**src/rtl/align_pkg.sv**
```systemverilog
// Shared types and constants for the alignment scheduler and its helpers.
package align_pkg;
  localparam int DATA_W_DEFAULT = 32;
  localparam int TIMEOUT_MARGIN = 8;

  typedef enum logic [1:0] {
    IDLE,
    CLEAR,
    RUN,
    DONE
  } state_t;
endpackage

```
**src/rtl/align_scheduler_wavefront_skew.sv**
```systemverilog
// Sticky shift-in-ones enable: after load, one more PE column is enabled per shift cycle.
module wavefront_skew #(
  parameter int M = 8
) (
  input  logic         clk,
  input  logic         reset,
  input  logic         load,
  input  logic         shift,
  input  logic         clear,
  output logic [M-1:0] start
);

  always_ff @(posedge clk) begin
    if (reset || clear) begin
      start <= '0;
    end else if (load) begin
      start <= M'(1);
    end else if (shift) begin
      start <= (start << 1) | M'(1);
    end
  end

endmodule

```
**src/rtl/align_scheduler.sv**
```systemverilog
// Drives one systolic alignment run: clears the PE row, skews column starts, feeds PE 0 boundaries
// and captures the final score from the last column, with a cycle-bound timeout.
module align_scheduler
  import align_pkg::*;
#(
  parameter int N      = 8,
  parameter int M      = 8,
  parameter int DATA_W = DATA_W_DEFAULT
) (
  input  logic              clk,
  input  logic              reset,
  input  logic              cmd_valid,
  output logic              cmd_ready,
  input  logic [DATA_W-1:0] gap_penalty,
  output logic              pe_reset,
  output logic [M-1:0]      pe_start,
  input  logic [M-1:0]      pe_done,
  input  logic [M-1:0]      pe_finish,
  input  logic [DATA_W-1:0] pe_last_right,
  output logic [DATA_W-1:0] boundary_left,
  output logic [DATA_W-1:0] boundary_diag,
  output logic              busy,
  output logic              result_valid,
  output logic [DATA_W-1:0] result_score,
  output logic              timeout_err
);

  localparam int RUN_LIMIT = N + M + TIMEOUT_MARGIN;
  localparam int T_W       = $clog2(RUN_LIMIT + 1);
  localparam int C_W       = $clog2(N + 1);

  state_t            state, state_next;
  logic [T_W-1:0]    t_cnt;
  logic [C_W-1:0]    done_cnt;
  logic [DATA_W-1:0] gap_q;
  logic              last_row_done;
  logic              run_abort;
  logic              skew_load;
  logic              skew_shift;
  logic              skew_clear;
  logic              unused_cols;

  // Columns other than the last are observed only; their pulses do not steer the run.
  assign unused_cols = ^pe_done;

  always_ff @(posedge clk) begin
    if (reset) state <= IDLE;
    else       state <= state_next;
  end

  always_comb begin
    state_next    = state;
    cmd_ready     = 1'b0;
    pe_reset      = reset;
    busy          = 1'b1;
    result_valid  = 1'b0;
    last_row_done = 1'b0;
    run_abort     = 1'b0;
    case (state)
      IDLE: begin
        cmd_ready = 1'b1;
        busy      = 1'b0;
        if (cmd_valid) state_next = CLEAR;
      end
      CLEAR: begin
        pe_reset   = 1'b1;
        state_next = RUN;
      end
      RUN: begin
        // A completing last row takes priority over a timeout in the same cycle.
        if (pe_done[M-1] && done_cnt == C_W'(N - 1)) begin
          last_row_done = 1'b1;
          state_next    = DONE;
        end else if (t_cnt == T_W'(RUN_LIMIT - 1) || (&pe_finish)) begin
          run_abort  = 1'b1;
          state_next = DONE;
        end
      end
      DONE: begin
        result_valid = 1'b1;
        state_next   = IDLE;
      end
      default: state_next = IDLE;
    endcase
  end

  assign skew_load  = (state == CLEAR);
  assign skew_shift = (state == RUN) && (state_next == RUN);
  assign skew_clear = !skew_load && !skew_shift;

  wavefront_skew #(.M(M)) u_skew (
    .clk   (clk),
    .reset (reset),
    .load  (skew_load),
    .shift (skew_shift),
    .clear (skew_clear),
    .start (pe_start)
  );

  always_ff @(posedge clk) begin
    if (reset) begin
      gap_q         <= '0;
      boundary_left <= '0;
      boundary_diag <= '0;
      t_cnt         <= '0;
      done_cnt      <= '0;
      result_score  <= '0;
      timeout_err   <= 1'b0;
    end else begin
      case (state)
        IDLE: begin
          if (cmd_valid) begin
            gap_q       <= gap_penalty;
            timeout_err <= 1'b0;
          end
        end
        CLEAR: begin
          boundary_diag <= '0;
          boundary_left <= gap_q;
          t_cnt         <= '0;
          done_cnt      <= '0;
        end
        RUN: begin
          // Row r boundaries are r*gap and (r+1)*gap, built incrementally with wrap.
          t_cnt         <= t_cnt + T_W'(1);
          boundary_diag <= boundary_diag + gap_q;
          boundary_left <= boundary_left + gap_q;
          if (pe_done[M-1]) done_cnt <= done_cnt + C_W'(1);
          if (last_row_done) begin
            result_score <= pe_last_right;
          end else if (run_abort) begin
            result_score <= '0;
            timeout_err  <= 1'b1;
          end
        end
        default: ;
      endcase
    end
  end

endmodule

```
**config.mk**
```make
export PLATFORM = ihp-sg13g2
export DESIGN_NAME = align_scheduler
export DESIGN_NICKNAME = d
export VERILOG_FILES = /design/src/rtl/align_pkg.sv /design/src/rtl/align_scheduler_wavefront_skew.sv /design/src/rtl/align_scheduler.sv
export SDC_FILE = /design/constraint.sdc
export NUM_CORES = 1
export LEC_CHECK = 0
export ABC_AREA = 1
export ABC_CLOCK_PERIOD_IN_PS = 9200
export BUFFER_PORTS_ARGS = -buffer_cell sg13g2_buf_2
export CAP_MARGIN = 20
export CORE_ASPECT_RATIO = 0.9
export CORE_MARGIN = 22
export CORE_UTILIZATION = 61
export DETAILED_ROUTE_END_ITERATION = 10
export PLACE_DENSITY = 0.95
export SKIP_CTS_REPAIR_TIMING = 1
export SYNTH_ARGS = -nofsm -noshare
export SYNTH_HDL_FRONTEND = slang
export SYNTH_SLANG_ARGS = --single-unit
```
**constraint.sdc**
```tcl
create_clock -name clk -period 9.2 [get_ports clk]
set_input_delay 0 -clock clk [delete_from_list [all_inputs] [get_ports clk]]
set_output_delay 0 -clock clk [all_outputs]
set_load 0.02 [all_outputs]
```
Word-level counts from Yosys, hierarchy flattened
Index checks and enable logic that the tools add are counted.

Memory bits (writable): 0. ROM bits: 0. Flip-flop bits (word level): 148. Input port bits: 83. Latch bits: 0. Memories: 0.

Reduce and logical (&&, ||, !) cells: 18. Mux-type cells: 26. Divide/modulo/power cells: 0. Magnitude comparators: 0. Equality and inequality tests: 10. Multipliers: 0. Shift-type cells: 0. Bitwise logic cells: 0. Add/sub/neg operators: 4.

Operators by type and width (number): one-hot mux 32 bit (2 select lines) (2); adder 32 bit (2); 2-to-1 mux 32 bit (2); 2-to-1 mux 1 bit (14); one-hot mux 5 bit (2 select lines) (1); inequality test 2 bit (second input constant) (4); one-hot mux 2 bit (4 select lines) (1); one-hot mux 4 bit (2 select lines) (1); AND reduction 8 bit (1); nonzero test 2 bit (4); == test 2 bit (second input constant) (3); 2-to-1 mux 2 bit (3); AND reduction 2 bit (3); adder 5 x 1 -> 5 bit (second input constant) (1); == test 5 bit (second input constant) (1); adder 4 x 1 -> 4 bit (second input constant) (1); == test 4 x 3 -> 1 bit (second input constant) (1); 2-to-1 mux 4 bit (1); AND reduction 4 bit (1); logical AND 1 bit (3); == test 2 x 1 -> 1 bit (second input constant) (1); logical NOT 1 bit (2); logical NOT 2 bit (1); logical OR 1 bit (2); other kinds (2) (2).

Logic depth before layout (Yosys ltp)
Gate-level depths: netlist of the first run.

Depth after elaboration: 11. Gate-level depth with buffers: 39. Gate-level depth less buffers: 38.

By module
A second synthesis of the first run with hierarchy kept.

Cell total of the unflattened synthesis: 1233. Area, all modules: 16425.2 um2.

By module, submodules not included: align_scheduler (cells each 1174, times used 1, area each 15621.4 um2, sequential area each 6858.4 um2); wavefront_skew (cells each 59, times used 1, area each 803.8 um2, sequential area each 391.9 um2).

Worst setup path before layout of the first run
OpenSTA, ideal clock, no wires.

Kind: flip-flop to flip-flop. Start point: register gap_q[0]. End point: register boundary_left[31]. Arrival time: 2.791 ns. Required time: 9.078 ns. Cell stages (with the launch flop): 40. Library setup time: 0.122 ns. Period minus slack after synthesis: 2.913 ns. Path buffers: 1. Setup slack: 6.287 ns. Cells stage by stage: dfrbpq_1 buf_16 nand2_2 inv_4 a21oi_2 nand2_2 nand3_1 nand2_2 nand3_1 nand2_2 nand3_1 nand2_2 nand3_1 nand2_2 nand3_1 nand2_2 nand3_1 nand2_2 [... 4 more ...] nand3_1 nand2_2 nand3_1 nand2_2 nand3_1 nand2_2 nand3_1 nand2_2 nand3_1 nand2_2 nand3_1 nand2_2 nand2_1 nand2_2 nand3_1 nand2_1 nand2_2 a21oi_2.

Longest elaborated chain between the ends: 2.

RTL lines: from (decl) (line align_scheduler.sv:35) `logic [DATA_W-1:0] gap_q;`; from (signal assigned) (line align_scheduler.sv:113) `gap_q <= gap_penalty;`; adder 32 bit (line align_scheduler.sv:127) `boundary_left <= boundary_left + gap_q;`; one-hot mux 32 bit (2 select lines) (line align_scheduler.sv:110) `case (state)`; to (signal assigned) (line align_scheduler.sv:119) `boundary_left <= gap_q;`; to (signal assigned) (line align_scheduler.sv:127); to (decl) (line align_scheduler.sv:20) `output logic [DATA_W-1:0] boundary_left,`.

Every way passes these cells. A chain may end at the register's enable or synchronous reset.

Final worst setup path of the first run
Start point: register gap_q[0]. End point: register boundary_diag[30].

Longest elaborated chain between the ends: 2.

RTL lines: adder 32 bit (line align_scheduler.sv:126) `boundary_diag <= boundary_diag + gap_q;`; one-hot mux 32 bit (2 select lines) (line align_scheduler.sv:110); to (signal assigned) (line align_scheduler.sv:126); to (decl) (line align_scheduler.sv:21) `output logic [DATA_W-1:0] boundary_diag,`.

Every way passes these cells.

==> results of run 1 <==
-- power by group --
group	internal, W	total (W)	switching [W]
clock network	0.000519	0.000761	0.000241
registers	0.000904	0.000921	0.0000176
logic	0.0000728	0.000183	0.000110
total	0.00150	0.00187	0.000369
-- worst min path at each step --
| stage | from | endpoint | cells past startpoint | slack, ns |
|---|---|---|---|---|
| finish | pe_finish[2] | timeout_err | 5 | -0.008 |
| CTS | cmd_valid | timeout_err | 2 | -0.23 |
| global route | pe_finish[2] | timeout_err | 5 | -0.02 |
| global placement | cmd_valid | timeout_err | 2 | 0.16 |
| floorplan | cmd_valid | timeout_err | 1 | 0.09 |
| detailed placement | cmd_valid | timeout_err | 2 | 0.16 |
-- per-layer routing --
metal / GRT usage (%) / vias up / routed length (µm)
Metal1: - / 4690 / -
Metal4: 0.0105 / 10 / 4160
Metal2: 28.5 / 4444 / 21100
Metal5: 0 / - / 34
Metal3: 17.6 / 560 / 17300
-- cell type report --
type                    count  share of cell area (%)
multi-input cells         803                    34.3
tie cells                 148                    5.08
clock buffers              49                    7.11
repair buffers            314                    15.2
inverters                 143                    3.72
flip-flops and latches    148                    34.3
clock inverters            12                   0.309
-- state kept, by name, summed over array words and instances, names as in the netlist --
register       count
state              2
u_skew.start       8
done_cnt           4
boundary_left     32
gap_q             32
result_score      32
t_cnt              5
boundary_diag     32
timeout_err        1
-- worst max-delay path, delay by kind of cell (launching register included) --
kind,cells,cell delay (ns)
AND/OR/NAND/NOR,34,3.04
flip-flops,1,0.25
AO/OA/AOI/OAI,2,0.17
-- cells by family after synthesis --
kind of cell              Yosys count
buffers and inverters             193
DFF                               148
AOI/OAI and AO/OA                 266
and+or+nand+nor                   533
other                               1
xor gates and xnor gates            4
-- per-stage QoR --
step	power, W	std cells	utilization (%)
global route	0.00192	1617	82.5
floorplan	0.00104	1292	-
detailed placement	0.00108	1489	72.1
CTS	0.00183	1550	78.3
finish	0.00187	1617	82.5
global placement	0.00107	1489	72.1
-- synthesized netlist by cell type (2+ instances only) --
master / n / area, µm²
nor2b_1: 14 / 127
dfrbpq_1: 148 / 7250
nand4_1: 3 / 32.7
nand2_2: 39 / 425
and3_1: 2 / 25.4
nand2b_1: 62 / 562
inv_1: 141 / 767
xor2_1: 3 / 43.5
buf_1: 38 / 276
a221oi_1: 2 / 29.0
and2_1: 2 / 18.1
nor2_1: 56 / 406
nand3_1: 68 / 617
a21oi_1: 149 / 1350
nand2b_2: 7 / 102
a22oi_1: 65 / 705
nand2_1: 226 / 1640
nor3_1: 7 / 63.5
a21oi_2: 4 / 58.1
buf_8: 11 / 259
o21ai_1: 45 / 408
nand3b_1: 47 / 597
==> reports/metrics.csv, run 1 <==
stage;metric;value;unit
cells_and_area;area of the multi-input gates;7240;µm²
sta;max-fanout violation count;1;
floorplanning;boundary pin count;192;
cells_and_area;commonest non-fill, non-tap cell in the layout;nand2_1;
worst_setup_path;CP required;9.44;ns
routing;vias per cell;6.00;
grt;gr ovfl total;0;
floorplanning;die area;42200;µm²
routing;Avg WL per Cell;26.4;µm
flow_run;MaxCap Viol Count;0;
floorplanning;Die Ht;197;µm
placed_design;post-place instance area;18500;µm²
floorplanning;tapcell count;0;
synth;Cell variety after synth;28;
worst_setup_path;reg-to-reg setup timing slack;5.60;ns
sta;worst slew pin tran;0.345;ns
clock_network;Reg clk slew, reported paths;0.03;ns
synth;Most used DFF post-synth;dfrbpq_1;
sta;final hold slack;-0.00759;ns
sta;unrepaired setup endpoints after global routing;no;
synth;Warnings, synthesis;1;
worst_setup_path;CP max FO;7;
placed_design;Port Buffer Count;184;
cells_and_area;fill count;926;
sta;Worst slew margin;86.2;%
worst_setup_path;worst path arrival time;3.83;ns
placed_design;dpl hpwl;27800;µm
worst_setup_path;kind of critical path;reg -> reg;
grt;vias in the first global route;8439;
clock_network;CTS Buf Count;49;
sta;period utilisation layout;39.1;%
synth;post-synthesis cell area;15900;µm²
cells_and_area;most frequent cells in the layout;226 x nand2_1, 184 x buf_2, 153 x inv_1, 149 x a21oi_1;
routing;# DRC;0;
worst_setup_path;crit path capture type;register;
sta;final setup fails;0;
outcome;failing checks;negative hold slack, max-fanout violations;
grt;initial antenna violation count;0;
worst_setup_path;CP max stage delay;0.25;ns
floorplanning;initial cell density of the core;61.9;%
worst_setup_path;CP max stage cell;dfrbpq_1;
cells_and_area;share of cells above drive strength 1;17.6;%
sta;Hold Violations, Final;1;
placed_design;GPL Wtd Cong;0.613;
hold_path;Worst Hold Class;in -> reg;
sta;Peak Freq;278;MHz
clock_network;clock latency on the worst-skew pair;0.37;ns
power_and_ir_drop;Pleak;462;nW
power_and_ir_drop;Max VDD drop;1460;µV
sta;post-route setup slack;5.60;ns
worst_setup_path;Worst setup SP type;register;
synth;mux contribution to synthesized area;0;%
synth;combinational family with the most area after synthesis;simple AND/OR/NAND/NOR gates;
clock_network;CTS Buffer Depth;3;
grt;GRT Total Usage;11.2;%
synth;compound-cell area share of the yosys netlist;16.2;%
routing;Routed Wire Length;42600;µm
routing;antenna-violating nets left;0;
cells_and_area;fin nets;1690;
synth;Yosys reg bits;148;
clock_network;clk sinks;148;
sta;final setup skew;0.00854;ns
routing;total number of vias;9704;
power_and_ir_drop;pwr/cell area;88.2;nW/µm²
synth;Synth Instances;1145;
placed_design;Setup WS pre-CTS;5.83;ns
clock_network;CTS tree;built;
floorplanning;core area;25600;µm²
worst_setup_path;RR Endpoint;boundary_diag[30];
outcome;status;finished, violations left;
worst_setup_path;Worst Setup EP;boundary_diag[30];
worst_setup_path;R2R depth;36;
clock_network;CTS root buffer;buf_8;
synth;sequential cell area fraction in the yosys report;45.7;%
routing;router iterations before antenna repair;5;
floorplanning;Site Rows;40;
sta;clock period minus worst slack;3.60;ns
cells_and_area;Design Area, Final;21100;µm²
sta;Final Slew Violations;0;
clock_network;H-tree depth;5;
worst_setup_path;Crit. Startpoint;gap_q[0];
sta;final setup TNS;0;ns
worst_setup_path;critical path's most frequent cell;nand3_1;
synth;XOR/XNOR share of the synthesized area;0.366;%
worst_setup_path;Reg-to-Reg Start;gap_q[0];
cells_and_area;diode count;0;
grt;largest net degree at the start of global routing;17;
routing;iteration-0 DRC count of the detailed router;858;
synth;Avg Synthesized Cell Area;13.9;µm²
cells_and_area;Area Overhead vs Synth;33.3;%
synth;Simple-Gate Fraction of Synth Area;29.1;%
floorplanning;Die Span X;214;µm
grt;first-pass GRT wire length;54900;µm
cells_and_area;register area;7250;µm²
No activity file was read; power rests on OpenSTA's default activity.
==> run 2, diff against run 1 <==
- ABC_CLOCK_PERIOD_IN_PS: 9200 -> 2900
- CORE_UTILIZATION: 61 -> 51
- PLACE_DENSITY: 0.95 -> 0.86
- clock period: 9.2 -> 2.9 ns (I/O delays scaled with it)
==> run 2 against run 1 <==
Compared with the run above: the flow finishes with violations (max-fanout violations, negative setup slack); register-to-register slack worse by 6.3 ns; worst hold slack better by 0.15 ns; combinational power grew to 3.3 times the previous value; total power grew to 3.2 times the previous value; sequential power grew to 3.2 times the previous value; critical path depth is 6 higher; first-iteration DRC count is 20% lower; flip-flop and latch count stayed put; setup slack worse by 6.3 ns; non-clock buffer count is 190 higher; largest cell class is now multi-input gates; largest power group unchanged.
==> reports/metrics.csv, run 2 (synthesized netlist as in run 1, its figures left out) <==
stage;metric;value;unit
outcome;status;finished, violations left;
sta;worst slew pin tran;0.367;ns
sta;final hold slack;0.139;ns
grt;largest net degree at the start of global routing;17;
cells_and_area;commonest non-fill, non-tap cell in the layout;buf_1;
floorplanning;Die Ht;211;µm
floorplanning;Site Rows;44;
routing;WL Metal2;21100;µm
worst_setup_path;Worst setup SP type;register;
clock_network;clock latency on the worst-skew pair;0.37;ns
worst_setup_path;worst path arrival time;3.84;ns
grt;gr ovfl total;0;
routing;vias per cell;5.58;
power_and_ir_drop;sequential power share;49.6;%
routing;total number of vias;10100;
routing;Routed Wire Length;42200;µm
routing;Avg WL per Cell;23.4;µm
sta;unrepaired setup endpoints after global routing;yes;
clock_network;CTS Buffer Depth;3;
worst_setup_path;crit path capture type;register;
grt;initial antenna violation count;0;
placed_design;Port Buffer Count;184;
worst_setup_path;CP max stage cell;dfrbpq_2;
floorplanning;core area;30900;µm²
clock_network;CTS Buf Count;49;
cells_and_area;diode count;0;
clock_network;H-tree depth;5;
routing;# DRC;0;
sta;post-route setup slack;-0.700;ns
routing;DR WL Metal3;17800;µm
outcome;failing checks;max-fanout violations, negative setup slack;
worst_setup_path;kind of critical path;reg -> reg;
power_and_ir_drop;Pleak;700;nW
sta;Worst slew margin;85.4;%
sta;Peak Freq;278;MHz
cells_and_area;Non-Filler Instances;1807;
worst_setup_path;critical path's most frequent cell;buf_1;
power_and_ir_drop;NetSw;0.00113;W
power_and_ir_drop;net switching share of the total power;19.2;%
routing;iteration-0 DRC count of the detailed router;689;
sta;final setup skew;0.00705;ns
sta;Hold Violations, Final;0;
hold_path;Worst Hold Class;in -> reg;
placed_design;dpl hpwl;28800;µm
cells_and_area;fin nets;1880;
flow_run;MaxCap Viol Count;0;
cells_and_area;most frequent cells in the layout;245 x buf_1, 214 x nand2_1, 189 x buf_2, 151 x inv_1, 148 x tiehi;
sta;final setup fails;14;
sta;Final Slew Violations;0;
floorplanning;initial cell density of the core;51.4;%
clock_network;clk sinks;148;
floorplanning;boundary pin count;192;
grt;vias in the first global route;8855;
grt;first-pass GRT wire length;55800;µm
power_and_ir_drop;pwr/cell area;260;nW/µm²
worst_setup_path;CP max FO;5;
worst_setup_path;CP required;3.14;ns
power_and_ir_drop;Cell Int Power;0.00477;W
sta;clock period minus worst slack;3.60;ns
floorplanning;die area;48600;µm²
sta;period utilisation layout;124;%
power_and_ir_drop;final total power;0.00590;W
power_and_ir_drop;clock network fraction of design power;40.2;%
routing;router iterations before antenna repair;6;
routing;antenna-violating nets left;0;
placed_design;GPL Wtd Cong;0.611;
placed_design;dpl cells;1601;
worst_setup_path;CP max stage delay;0.21;ns
power_and_ir_drop;Comb pwr share;10.2;%
power_and_ir_drop;Max VDD drop;12000;µV
routing;Metal4 routed WL;3330;µm
sta;max-fanout violation count;1;
floorplanning;Die Span X;230;µm
floorplanning;tapcell count;0;
clock_network;CTS tree;built;
grt;GRT Total Usage;9.74;%
clock_network;CTS root buffer;buf_8;
clock_network;Reg clk slew, reported paths;0.03;ns
cells_and_area;share of cells above drive strength 1;17.5;%
cells_and_area;Area Overhead vs Synth;42.7;%
## run 2: cell count changes in the layout (fill, tap and decap cells not counted)
cell / change
inv_1: -2
a21oi_1: -6
nand2_1: -12
dfrbpq_1: -5
dfrbpq_2: +5
buf_2: +5
nand2_2: +12
a21oi_2: +6
buf_1: +182
inv_2: +2
buf_4: +1
nor2b_1: -1
dlygate4sd3_1: +2
nor2b_2: +1
## run 2: layer usage
layer,global-route usage (%),part of all wire (%),vias up
Metal1,-,-,5058
Metal2,22.8,50,4507
Metal3,16.7,42,525
Metal4,0.0361,7.9,2
Metal5,0,0.0024,-
## run 2: final cells by class
type / count / area (µm²)
fillers: 1339 / 8250
tie cells: 148 / 1070
inverters: 143 / 789
repair buffers: 504 / 4630
clock buffers: 49 / 1500
multi-input cells: 803 / 7320
clock inverters: 12 / 65.3
flip-flops and latches: 148 / 7260
## run 2: power by group through the flow
stage          clock [W]  sequential, W  combinational, W
6_report         0.00237        0.00293          0.000603
3_5_place_dp           0        0.00294          0.000513
5_1_grt          0.00248        0.00293          0.000664
3_3_place_gp           0        0.00294          0.000499
2_1_floorplan          0        0.00295          0.000339
4_1_cts          0.00239        0.00292          0.000517
## run 2: final timing paths
kind | to | startpoint | cells past startpoint | slack, ns
setup / recovery | boundary_diag[12] | gap_q[1] | 42 | -0.70
hold / removal | u_skew.start[0] | pe_finish[2] | 6 | 0.14
setup reg to reg | boundary_diag[12] | gap_q[1] | 42 | -0.70
hold reg to reg | u_skew.start[6] | u_skew.start[5] | 1 | 0.27
## run 2: worst max-delay path: cells and delay by family (launching register included)
kind	cells	cell delay, ns
xor gates and xnor gates	1	0.12
and+or+nand+nor	14	1.07
DFF	1	0.21
buffers and inverters	25	1.85
AOI/OAI and AO/OA	2	0.20
## run 2: per-stage QoR
step                cell area (µm²)  setup WS [ns]  util (%)  setup TNS [ns]
global route                  22600         -0.911      73.3           -7.93
CTS                           20900         -0.346      67.6           -2.06
finish                        22600         -0.700      73.3           -3.81
floorplan                     16900         0.0105         -               0
detailed placement            19300         -0.280      62.5           -1.61
global placement              19300         -0.167      62.5          -0.638
==> run 3, diff against run 2 <==
- ABC_AREA: 1 -> not set
- CORE_UTILIZATION: 51 -> 53
==> run 3 against run 2 <==
Compared with the run above: the run ends with negative hold slack, max-fanout violations, negative setup slack unresolved; first-iteration DRC count is 18% higher; flip-flop and latch count stayed put; maximum frequency is 8.3% higher; combinational power hardly changed; worst hold slack worse by 0.14 ns; die area is 12% higher; utilization is 2.9 points lower; register-to-register slack better by 0.28 ns; largest power group unchanged.
==> reports/metrics.csv, run 3 <==
stage;metric;value;unit
grt;GRT Total Usage;10.9;%
hold_path;worst hold path stage count;4;
synth;Cell variety after synth;35;
synth;post-synthesis cell area;19000;µm²
routing;# DRC;0;
sta;worst slew pin tran;0.458;ns
sta;final setup fails;12;
synth;Avg Synthesized Cell Area;13.2;µm²
synth;Most used DFF post-synth;dfrbpq_1;
placed_design;GPL Wtd Cong;0.536;
worst_setup_path;kind of critical path;reg -> reg;
clock_network;clk sinks;148;
grt;initial antenna violation count;0;
flow_run;MaxCap Viol Count;0;
worst_setup_path;cell family with most CP delay;compound AO/OA/AOI/OAI gates;
synth;Post-synth top cells;177 x nand2_1, 148 x dfrbpq_1, 140 x o21ai_1;
grt;busiest grt layer;Metal2;
synth;top-count cell post-synth;nand2_1;
hold_path;hold endpoint;gap_q[14];
floorplanning;boundary pin count;192;
synth;Synth area leaders;dfrbpq_1 38%, nand2_1 6.8%, o21ai_1 6.7%;
clock_network;clock latency on the worst-skew pair;0.37;ns
grt;first-pass GRT wire length;71600;µm
worst_setup_path;CP required;3.13;ns
cells_and_area;Non-Filler Instances;1962;
worst_setup_path;WP buf/inv;1;
worst_setup_path;reg-to-reg setup timing slack;-0.42;ns
placed_design;dpl hpwl;36100;µm
synth;Yosys reg bits;148;
clock_network;CTS Buffer Depth;3;
sta;Hold Violations, Final;1;
worst_setup_path;Reg-to-Reg Start;boundary_left[1];
worst_setup_path;Worst setup SP type;register;
sta;max-fanout violation count;1;
sta;Final Slew Violations;0;
cells_and_area;Area Overhead vs Synth;31.1;%
worst_setup_path;Critical Path Stages;19;
cells_and_area;fin nets;2035;
grt;Metal4 usage;0.427;%
power_and_ir_drop;Max VDD drop;32700;µV
grt;grt Metal2 use;28.4;%
routing;total number of vias;12000;
placed_design;Port Buffer Count;184;
hold_path;Worst Hold Class;in -> reg;
routing;iteration-0 DRC count of the detailed router;813;
routing;DR WL Metal3;19300;µm
cells_and_area;share of cells above drive strength 1;14.4;%
sta;Peak Freq;301;MHz
floorplanning;core area;35400;µm²
routing;WL Metal2;25700;µm
power_and_ir_drop;Pleak;822;nW
worst_setup_path;R2R depth;19;
sta;unrepaired setup endpoints after global routing;yes;
sta;period utilisation layout;115;%
synth;Yosys top cell area share;38.2;%
cells_and_area;commonest non-fill, non-tap cell in the layout;buf_2;
synth;Warnings, synthesis;1;
routing;router iterations before antenna repair;5;
clock_network;CTS tree;built;
hold_path;Hold Crit Start;cmd_valid;
clock_network;CTS Buf Count;49;
sta;clock period minus worst slack;3.32;ns
synth;largest area contributor in the netlist;dfrbpq_1;
worst_setup_path;CP max FO;5;
outcome;status;finished, violations left;
cells_and_area;most frequent cells in the layout;201 x buf_2, 200 x buf_1, 176 x nand2_1, 148 x tiehi;
worst_setup_path;worst path arrival time;3.55;ns
grt;largest net degree at the start of global routing;17;
floorplanning;tapcell count;0;
worst_setup_path;RR Endpoint;boundary_left[30];
floorplanning;Site Rows;47;
clock_network;CTS root buffer;buf_8;
power_and_ir_drop;pwr/cell area;237;nW/µm²
sta;Worst slew margin;81.7;%
floorplanning;initial cell density of the core;53.7;%
grt;Metal3 usage;16.1;%
worst_setup_path;CP max stage cell;nor4_2;
sta;final hold slack;-0.000885;ns
clock_network;H-tree depth;5;
sta;post-route setup slack;-0.423;ns
clock_network;Reg clk slew, reported paths;0.03;ns
worst_setup_path;crit path capture type;register;
floorplanning;Die Span X;244;µm
routing;Avg WL per Cell;25.0;µm
cells_and_area;fill count;1685;
placed_design;dpl cells;1813;
worst_setup_path;CP max stage delay;0.27;ns
routing;Routed Wire Length;49000;µm
floorplanning;Die Ht;224;µm
sta;final setup TNS;-2.43;ns
placed_design;Setup WS pre-CTS;-0.337;ns
outcome;failing checks;negative hold slack, max-fanout violations, negative setup slack;
routing;antenna-violating nets left;0;
floorplanning;die area;54500;µm²
cells_and_area;diode count;0;
worst_setup_path;critical-path cell list;a22oi_1 -> o21ai_1 -> a21o_1 -> a221oi_1 -> a21o_2 -> a21oi_2 -> a221oi_1 -> or3_1 -> nand4_1 -> a221oi_1 -> buf_2 -> nor4_2 -> nor4_2 -> a22oi_1 -> nor4_2 -> o21ai_1 -> o21ai_1 -> a21o_1 -> nand4_1;
synth;sequential cell area fraction in the yosys report;38.2;%
routing;vias per cell;6.14;
sta;final setup skew;0.00838;ns
synth;Synth Instances;1443;
grt;vias in the first global route;10900;
routing;Metal4 routed WL;3900;µm
grt;gr ovfl total;0;
run 3: how the worst max path moves through the flow:
stage / slack (ns) / from / end
after floorplan: 0.06 / boundary_diag[1] / boundary_diag[31]
after global placement: -0.12 / gap_q[6] / boundary_left[30]
after detailed placement: -0.34 / gap_q[1] / boundary_left[30]
after CTS: -0.38 / gap_q[6] / boundary_left[30]
after global routing: -0.58 / gap_q[6] / boundary_left[30]
final: -0.42 / boundary_left[1] / boundary_left[30]
run 3: cell type report:
class / instances / area (µm²) / share of cell area, %
clock buffers: 49 / 1500 / 6.04
clock inverters: 12 / 65.3 / 0.262
inverters: 64 / 348 / 1.40
multi-input cells: 1073 / 10300 / 41.3
flip-flops and latches: 148 / 7260 / 29.2
tie cells: 148 / 1070 / 4.31
repair buffers: 468 / 4370 / 17.5
run 3: worst reg2reg max path: cells and delay by family, from the launching register on:
kind                   cells  stage delay (ns)
AND/OR/NAND/NOR            6             1.07
flip-flops                 1             0.19
buffers and inverters      1             0.15
AO/OA/AOI/OAI             12             1.78
run 3: cell families (layout without fill, tap and decap cells):
family / Yosys count / count (layout) / synth area share (%)
other cells: 1 / 148 / 0.0382
buf+inv: 221 / 593 / 8.29
mux: 5 / 5 / 0.478
compound gates: 403 / 403 / 21.4
simple gates: 621 / 621 / 28.2
xor+xnor: 44 / 44 / 3.36
flops: 148 / 148 / 38.2
run 3: layer usage:
layer,part of all wire (%),vias to the layer above
Metal3,39,641
Metal1,-,5978
Metal2,52,5419
Metal4,8.0,8
Metal5,0.088,-
run 3: power by group:
part           switching (W)  internal (W)  total (W)
combinational       0.000366      0.000240   0.000606
clock               0.000761       0.00165    0.00241
sequential         0.0000478       0.00285    0.00290
run 3: through the flow:
stage               instance area (µm²)  util [%]  total power, W
global route                      24900      70.4         0.00609
floorplan                         20100         -         0.00326
detailed placement                21900      62.0         0.00344
global placement                  21900      62.0         0.00342
CTS                               23500      66.4         0.00584
finish                            24900      70.4         0.00591
